<file path="src/rtl/spi_master_engine.sv">
// SPI master datapath: baud generator, slave-select framing and 8-bit TX/RX shifting.
// Define SPI_LOOPBACK_EN to feed mosi back as the serial input (the miso port is then ignored).
module spi_master_engine (
    input  logic        PCLK,
    input  logic        PRESET,
    input  logic        send_data,
    input  logic [7:0]  data_mosi,
    input  logic        miso,
    input  logic [1:0]  spi_mode,
    input  logic        spiswai,
    input  logic        mstr,
    input  logic        cpol,
    input  logic        cpha,
    input  logic        lsbfe,
    input  logic [2:0]  spr,
    input  logic [2:0]  sppr,
    output logic        sclk,
    output logic        ss,
    output logic        mosi,
    output logic        tip,
    output logic        receive_data,
    output logic [7:0]  data_miso,
    output logic [11:0] baud_rate_div
);

    localparam int unsigned DATA_W = 8;
    localparam int unsigned DIV_W  = 12;
    localparam int unsigned HALF_W = 11;
    localparam int unsigned EDGE_W = 5;

    localparam logic [1:0]        MODE_RUN  = 2'b00;
    localparam logic [1:0]        MODE_WAIT = 2'b01;
    localparam logic [EDGE_W-1:0] LAST_EDGE = 5'd16;

    logic              ss_q, ss_d;
    logic              tip_q, tip_d;
    logic              sclk_q, sclk_d;
    logic              mosi_q, mosi_d;
    logic              rx_done_q, rx_done_d;
    logic [DATA_W-1:0] data_miso_q, data_miso_d;
    logic [DATA_W-1:0] tx_q, tx_d;
    logic [DATA_W-1:0] rx_q, rx_d;
    logic [HALF_W-1:0] cnt_q, cnt_d;
    logic [EDGE_W-1:0] edge_q, edge_d;

    logic              enabled_c;
    logic              start_c;
    logic              tick_c;
    logic              drive_c;
    logic              sample_c;
    logic              serial_in_c;
    logic [HALF_W-1:0] half_c;
    logic [EDGE_W-1:0] edge_num_c;
    logic [2:0]        drv_bit_c;
    logic [DATA_W-1:0] rx_shift_c;

    // Divisor = (sppr+1) * 2^(spr+1); half period = (sppr+1) * 2^spr, max 1024.
    assign baud_rate_div = DIV_W'({1'b0, sppr} + 4'd1) << ({1'b0, spr} + 4'd1);
    assign half_c        = HALF_W'({1'b0, sppr} + 4'd1) << spr;

    assign enabled_c = mstr & ((spi_mode == MODE_RUN) | ((spi_mode == MODE_WAIT) & ~spiswai));
    assign start_c   = send_data & enabled_c;

`ifdef SPI_LOOPBACK_EN
    assign serial_in_c = mosi_q;
`else
    assign serial_in_c = miso;
`endif

    // Edge bookkeeping: edge_num_c is the sclk edge taken on this tick (1..16).
    assign tick_c     = (cnt_q == (half_c - HALF_W'(1)));
    assign edge_num_c = edge_q + EDGE_W'(1);
    assign drv_bit_c  = edge_num_c[3:1];
    assign drive_c    = (edge_num_c[0] == cpha) && (edge_num_c != LAST_EDGE);
    assign sample_c   = (edge_num_c[0] != cpha);
    assign rx_shift_c = lsbfe ? {serial_in_c, rx_q[DATA_W-1:1]}
                              : {rx_q[DATA_W-2:0], serial_in_c};

    // Next-state logic for framing, baud counter and data path.
    always_comb begin
        ss_d        = ss_q;
        sclk_d      = sclk_q;
        mosi_d      = mosi_q;
        rx_done_d   = 1'b0;
        data_miso_d = data_miso_q;
        tx_d        = tx_q;
        rx_d        = rx_q;
        cnt_d       = cnt_q;
        edge_d      = edge_q;

        if (ss_q) begin
            sclk_d = cpol;
            cnt_d  = '0;
            edge_d = '0;
            if (start_c) begin
                ss_d   = 1'b0;
                tx_d   = data_mosi;
                rx_d   = '0;
                mosi_d = lsbfe ? data_mosi[0] : data_mosi[DATA_W-1];
            end
        end else if (!enabled_c) begin
            // Abort: drop the frame without touching data_miso.
            ss_d   = 1'b1;
            sclk_d = cpol;
            cnt_d  = '0;
            edge_d = '0;
        end else if (tick_c) begin
            cnt_d  = '0;
            sclk_d = ~sclk_q;
            edge_d = edge_num_c;
            if (drive_c) begin
                mosi_d = lsbfe ? tx_q[drv_bit_c] : tx_q[3'd7 - drv_bit_c];
            end
            if (sample_c) begin
                rx_d = rx_shift_c;
            end
            if (edge_num_c == LAST_EDGE) begin
                ss_d        = 1'b1;
                sclk_d      = cpol;
                edge_d      = '0;
                rx_done_d   = 1'b1;
                data_miso_d = rx_d;
            end
        end else begin
            cnt_d = cnt_q + HALF_W'(1);
        end

        tip_d = ~ss_d;
    end

    always_ff @(posedge PCLK) begin
        if (PRESET) begin
            ss_q        <= 1'b1;
            tip_q       <= 1'b0;
            sclk_q      <= cpol;
            mosi_q      <= 1'b0;
            rx_done_q   <= 1'b0;
            data_miso_q <= '0;
            tx_q        <= '0;
            rx_q        <= '0;
            cnt_q       <= '0;
            edge_q      <= '0;
        end else begin
            ss_q        <= ss_d;
            tip_q       <= tip_d;
            sclk_q      <= sclk_d;
            mosi_q      <= mosi_d;
            rx_done_q   <= rx_done_d;
            data_miso_q <= data_miso_d;
            tx_q        <= tx_d;
            rx_q        <= rx_d;
            cnt_q       <= cnt_d;
            edge_q      <= edge_d;
        end
    end

    assign ss           = ss_q;
    assign tip          = tip_q;
    assign sclk         = sclk_q;
    assign mosi         = mosi_q;
    assign receive_data = rx_done_q;
    assign data_miso    = data_miso_q;

endmodule

</file>
<file path="config.mk">
export PLATFORM = asap7
export DESIGN_NAME = spi_master_engine
export DESIGN_NICKNAME = d
export VERILOG_FILES = /design/src/rtl/spi_master_engine.sv
export SDC_FILE = /design/constraint.sdc
export NUM_CORES = 1
export LEC_CHECK = 0
export ABC_AREA = 0
export BUFFER_PORTS_ARGS = -buffer_cell BUFx2_ASAP7_75t_R
export CAP_MARGIN = 20
export CORE_UTILIZATION = 40
export CORNER = BC
export DETAILED_ROUTE_END_ITERATION = 10
export PLACE_DENSITY_LB_ADDON = 0.3
export SLEW_MARGIN = 40
export SYNTH_ARGS = -nofsm -noshare
export SYNTH_HDL_FRONTEND = slang
export SYNTH_SLANG_ARGS = --single-unit
</file>
<file path="constraint.sdc">
# times in ps, capacitances in fF
create_clock -name PCLK -period 940 [get_ports PCLK]
set_clock_uncertainty 20 [all_clocks]
set_input_delay 47 -clock PCLK [delete_from_list [all_inputs] [get_ports PCLK]]
set_output_delay 47 -clock PCLK [all_outputs]
set_load 3 [all_outputs]
</file>
Word-level counts from Yosys, hierarchy flattened
Cells that the tools add are included.
{"block": "totals", "elab_cells": 77, "out_inout_bits": 25, "input_bits": 25, "register_bits": 45}
{"block": "op_classes", "shift": 2, "reduce_logical": 11, "mux": 28, "eq_ne": 8, "order_cmp": 2, "addsub": 7, "n_bitwise": 9}
{"operator": "$mux W8", "count": 6}
{"operator": "$mux W1", "count": 19}
{"operator": "$add A3 B1 Y4 const B", "count": 3}
{"operator": "$shl A4 B4 Y12", "count": 1}
{"operator": "$add A11 B1 Y11 const B", "count": 1}
{"operator": "$eq A11 B11 Y1", "count": 1}
{"operator": "$shl A4 B3 Y11", "count": 1}
{"operator": "$sub A11 B1 Y11 const B", "count": 1}
{"operator": "$lt A3 B4 Y1 const B", "count": 2}
{"operator": "$reduce_and A4 Y1", "count": 2}
{"operator": "$bmux W1 S3", "count": 2}
{"operator": "$reduce_bool A2 Y1", "count": 3}
{"operator": "$add A5 B1 Y5 const B", "count": 1}
{"operator": "$eq A5 B5 Y1 const B", "count": 1}
{"operator": "$mux W5", "count": 1}
{"operator": "$ne A5 B5 Y1 const B", "count": 1}
{"operator": "$not A1 Y1", "count": 5}
{"operator": "$ne A4 B3 Y1 const B", "count": 1}
{"operator": "$reduce_or A4 Y1", "count": 1}
{"operator": "$and A1 B1 Y1", "count": 3}
{"operator": "$reduce_and A3 Y1", "count": 1}
{"operator": "$reduce_or A3 Y1", "count": 1}
{"operator": "$sub A3 B3 Y3 const A", "count": 1}
{"operator": "$eq A2 B1 Y1 const B", "count": 1}
{"operator": "7 further kinds", "count": 7}

Longest topological paths before layout
{"block": "logic_depth", "word_depth": 9, "mapped_depth": 13}

Worst setup path after synthesis
No wires, ideal clock.
{"block": "synth_timing", "path_kind": "in2reg", "from": "input sppr[0]", "to": "register data_miso_q[0], in the netlist data_miso[0]", "setup_ps": 13.6, "t_arrival_ps": 310.8, "path_slack_ps": 595.6, "t_required_ps": 906.4, "stages": 12, "path_buffers": 3, "cell_sequence": "BUFx6f BUFx12f OR4x1 INVx3 AND4x1 NOR3x1 OR5x1 OR2x2 OR5x2 BUFx6f OR4x1 OAI21x1"}
{"block": "synth_between", "elab_chain_cells": 5}
{"item": "start, declared", "line": "16", "source": "input logic [2:0] sppr,"}
{"item": "$add A3 B1 Y4", "line": "59", "source": "assign half_c = HALF_W'({1'b0, sppr} + 4'd1) << spr;"}
{"item": "$shl A4 B3 Y11", "line": "59"}
{"item": "$sub A11 B1 Y11", "line": "71", "source": "assign tick_c = (cnt_q == (half_c - HALF_W'(1)));"}
{"item": "$eq A11 B11 Y1", "line": "71"}
{"item": "$reduce_and A4 Y1 (no line)"}
{"item": "end signal, assigned", "line": "149", "source": "data_miso_q <= data_miso_d;"}
{"item": "end, declared", "line": "40", "source": "logic [DATA_W-1:0] data_miso_q, data_miso_d;"}
Every way passes these cells.
A chain may end at the register's enable or synchronous reset.

Final worst setup path
{"block": "layout_timing", "from": "input spr[2]", "to": "register data_miso_q[5], in the netlist data_miso[5]"}
{"block": "layout_between", "elab_chain_cells": 4}
{"item": "start, declared", "line": "15", "source": "input logic [2:0] spr,"}
{"item": "$shl A4 B3 Y11", "line": "59"}
{"item": "$sub A11 B1 Y11", "line": "71"}
{"item": "$eq A11 B11 Y1", "line": "71"}
{"item": "$reduce_and A4 Y1 (no line)"}
Every way passes these cells.

==> results.md <==
- Outcome: completed
- DP HPWL: 737 um
- Crit path cell chain: BUFx2 -> INVx1 -> AND4x1 -> OA21x2 -> OA31x2 -> OA211x2 -> AOI221x1 -> OR5x2 -> NOR2x1 -> AO21x2
- Pleak: about 36 nW
- I/O pins: 50
- Total power: ~0.16 mW
- Area after DPL: around 54 um^2
- H-tree levels: 2
- Worst-path clk slew: roughly 20 ps
- RSZ-0062 raised after global routing: no
- TNS Setup: 0 ps
- PostCTS Resize Cnt: 0
- RR Endpoint: data_miso[5]$_SDFFE_PP0P_
- CP peak stage delay: 70 ps
- CP Capture Type: flip-flop
- All-Layer GR Usage: 0.0660
- Simple-gate share of the synthesized area: 0.317
- Register area share after synthesis: 0.257
- Port Buffer Count: 48
- Worst vdd ir: between 1.5 and 2 mV
- Area Growth Syn to Fin: 8.55%
- Layout Nets: approximately 480
- Post-Synthesis Cell Area: roughly 50 um^2
- Largest family of logic cells by synthesized area: simple AND/OR/NAND/NOR gates
- Initial DRT Pass Iterations: 3
- Drt first-iter violations: 87
- Drt wl/cell: 1.79 um
- Area share of the largest cell type after synthesis: 0.257
- Synth area leaders: DFFHQNx1, OA211x2, NAND2x1, AND3x1, XNOR2x2
- Slew HR: 0.463
- Adder-cell share of the synthesized area: 0
- Clock Latency Late Sink: approximately 43 ps
- Final count of hold timing violations: 0
- Top FF cell, synth: DFFHQNx1
- Final non-filler cell area: 55.4 um^2
- Count leader, synth: INVx1
- DRC violations left: 0
- # rows: 41
- Vias/cell: between 6 and 7
- Vias in the first global route: between 3000 and 4000
- FMAX: between 2 and 3 GHz
- Max Cap Viol: 0
- Setup slack, reg-to-reg: 599 ps
- FF-to-FF path depth: 9
- Worst path required time: between 900 and 1000 ps
- Diodes inserted: 0
- Initial Util: 0.410
- Crit Path Class: in -> reg
- Startpoint class of the critical path: input port
- Die width: 13.3 um
- Crit-path max FO: 23
- PwrDens: between 2000 and 3000 mW/mm^2
- Worst Hold Class: in -> reg
- First-pass GRT wire length: roughly 1600 um
- Final setup fails: 0
- Xor-xnor portion of the synthesized cell area: 0.0692
- Post-CTS Setup Bufs: 0
- RR Startpoint: cnt_q[0]$_SDFF_PP0_
- Clk Tree Root Cell: BUFx4
- Crit path launch: spr[2]
- CP endpoint: data_miso[5]$_SDFFE_PP0P_
- Total core area: about 120 um^2
- Cell variety after synth: 37
- Routed Wire Length: ~970 um
- Warnings from Yosys: 1
- DIE AREA: 177 um^2
- Tmin final: about 350 ps
- GPL Wtd Cong: between 0.5 and 0.6
- Post-synth top area cell: DFFHQNx1
- Share of cells above drive strength 1: 0.391
- Global route total overflow: 0
- Clock sinks: 45
- Compound-gate portion of the synthesized area: 0.260
- Antenna Violating Nets Remaining: 0
- Worst Path Arrival: 368 ps
- Worst-Margin Slew: about 170 ps
- Slew Viols, Final: 0
- Asr flop ratio synth: 0
- Fin crit share: 0.375
- Post-Synthesis Cells: 430
- CTS tree: done
- Vias: between 3000 and 4000
- CTS Buf Count: 5
- Cts hold-fix bufs: 0
- Syn Nets: about 460
- Die Y: 13.3 um
- Most frequent cells after synthesis: INVx1, DFFHQNx1, NAND2x1, OA211x2, AND3x1
- Slowest-stage cell, CP: OR5x2
- #FFs+latches synth: 45
- Max clock buf depth: 2
- Largest net degree at the start of global routing: 28
- Mean post-synth cell area: 0.119 um^2
state kept, by name, indices dropped and copies added (netlist names):
name	count
cnt_q	11
data_miso	8
edge_q	5
mosi	1
receive_data	1
rx_q	8
sclk	1
ss	1
tip	1
tx_q	8
critical path, delay by kind of cell:
family | cells | cell delay, ps
AO/OA/AOI/OAI | 5 | 109
buffers and inverters | 2 | 61
AND/OR/NAND/NOR | 3 | 141
power breakdown:
part           internal (mW)  switching (mW)  total, mW
logic                 0.0164          0.0186     0.0350
clock network         0.0300          0.0250     0.0550
registers             0.0731        0.000930     0.0741
total                  0.120          0.0446      0.164
logic make-up (layout without fill, tap and decap cells):
logic type	count (synthesis)	in the layout
AND/OR/NAND/NOR	173	173
XOR/XNOR	22	22
other	1	1
buffers and inverters	78	106
AO/OA/AOI/OAI	111	111
flip-flops	45	45
cell type report:
cell class              count  area, um^2
tie cells                   1      0.0437
clock buffers               7        1.06
clock inverters             1      0.0729
inverters                  50        2.22
flip-flops and latches     45        13.1
multi-input cells         306        33.0
fillers                   653        69.0
repair buffers             48        3.50
well taps                  82        2.39
per-stage QoR:
step            util  hold slack [ps]  instances  setup WS [ps]
3_3_place_gp   0.436             20.4        532            542
4_1_cts        0.445            0.986        540            590
6_report       0.445             1.96        540            588
5_1_grt        0.445            0.449        540            578
2_1_floorplan      -             19.5        430            596
3_5_place_dp   0.436             20.4        532            538
worst min path at each step:
stage / startpoint / to / cells past startpoint
floorplan: edge_q[4]$_SDFFE_PP0P_ / edge_q[4]$_SDFFE_PP0P_ / 2
finish: data_mosi[3] / tx_q[3]$_SDFFE_PP0P_ / 2
global placement: edge_q[4]$_SDFFE_PP0P_ / edge_q[4]$_SDFFE_PP0P_ / 2
detailed placement: edge_q[4]$_SDFFE_PP0P_ / edge_q[4]$_SDFFE_PP0P_ / 2
CTS: data_mosi[2] / tx_q[2]$_SDFFE_PP0P_ / 2
global route: data_mosi[5] / tx_q[5]$_SDFFE_PP0P_ / 2
per-layer routing:
layer  global-route usage  vias to the layer above  wire (um)
M3                  0.134                      156        476
M2                  0.156                     1997        404
M4                 0.0183                       20         70
M5                 0.0128                        0         18
M1                      -                     1533          -
M6                      0                        0          0
M7                      0                        -          0
placed cells by master (no fill, tap or decap), types with 2 or more instances in the layout:
master,count
AND2x2,25
AND3x1,28
AND4x1,6
AO211x2,2
AO21x1,20
AO21x2,4
AO221x1,3
AO22x1,2
AO31x2,3
AO32x1,3
AOI21x1,11
AOI221x1,3
BUFx2,48
BUFx4,5
DFFHQNx1,45
INVx1,49
INVx3,2
NAND2x1,39
NOR2x1,19
NOR3x1,9
OA211x2,34
OA21x2,17
OA31x2,2
OAI21x1,6
OR2x2,11
OR3x1,24
OR4x1,8
XNOR2x2,14
XOR2x2,8
Power figures use the tool's default switching activity.
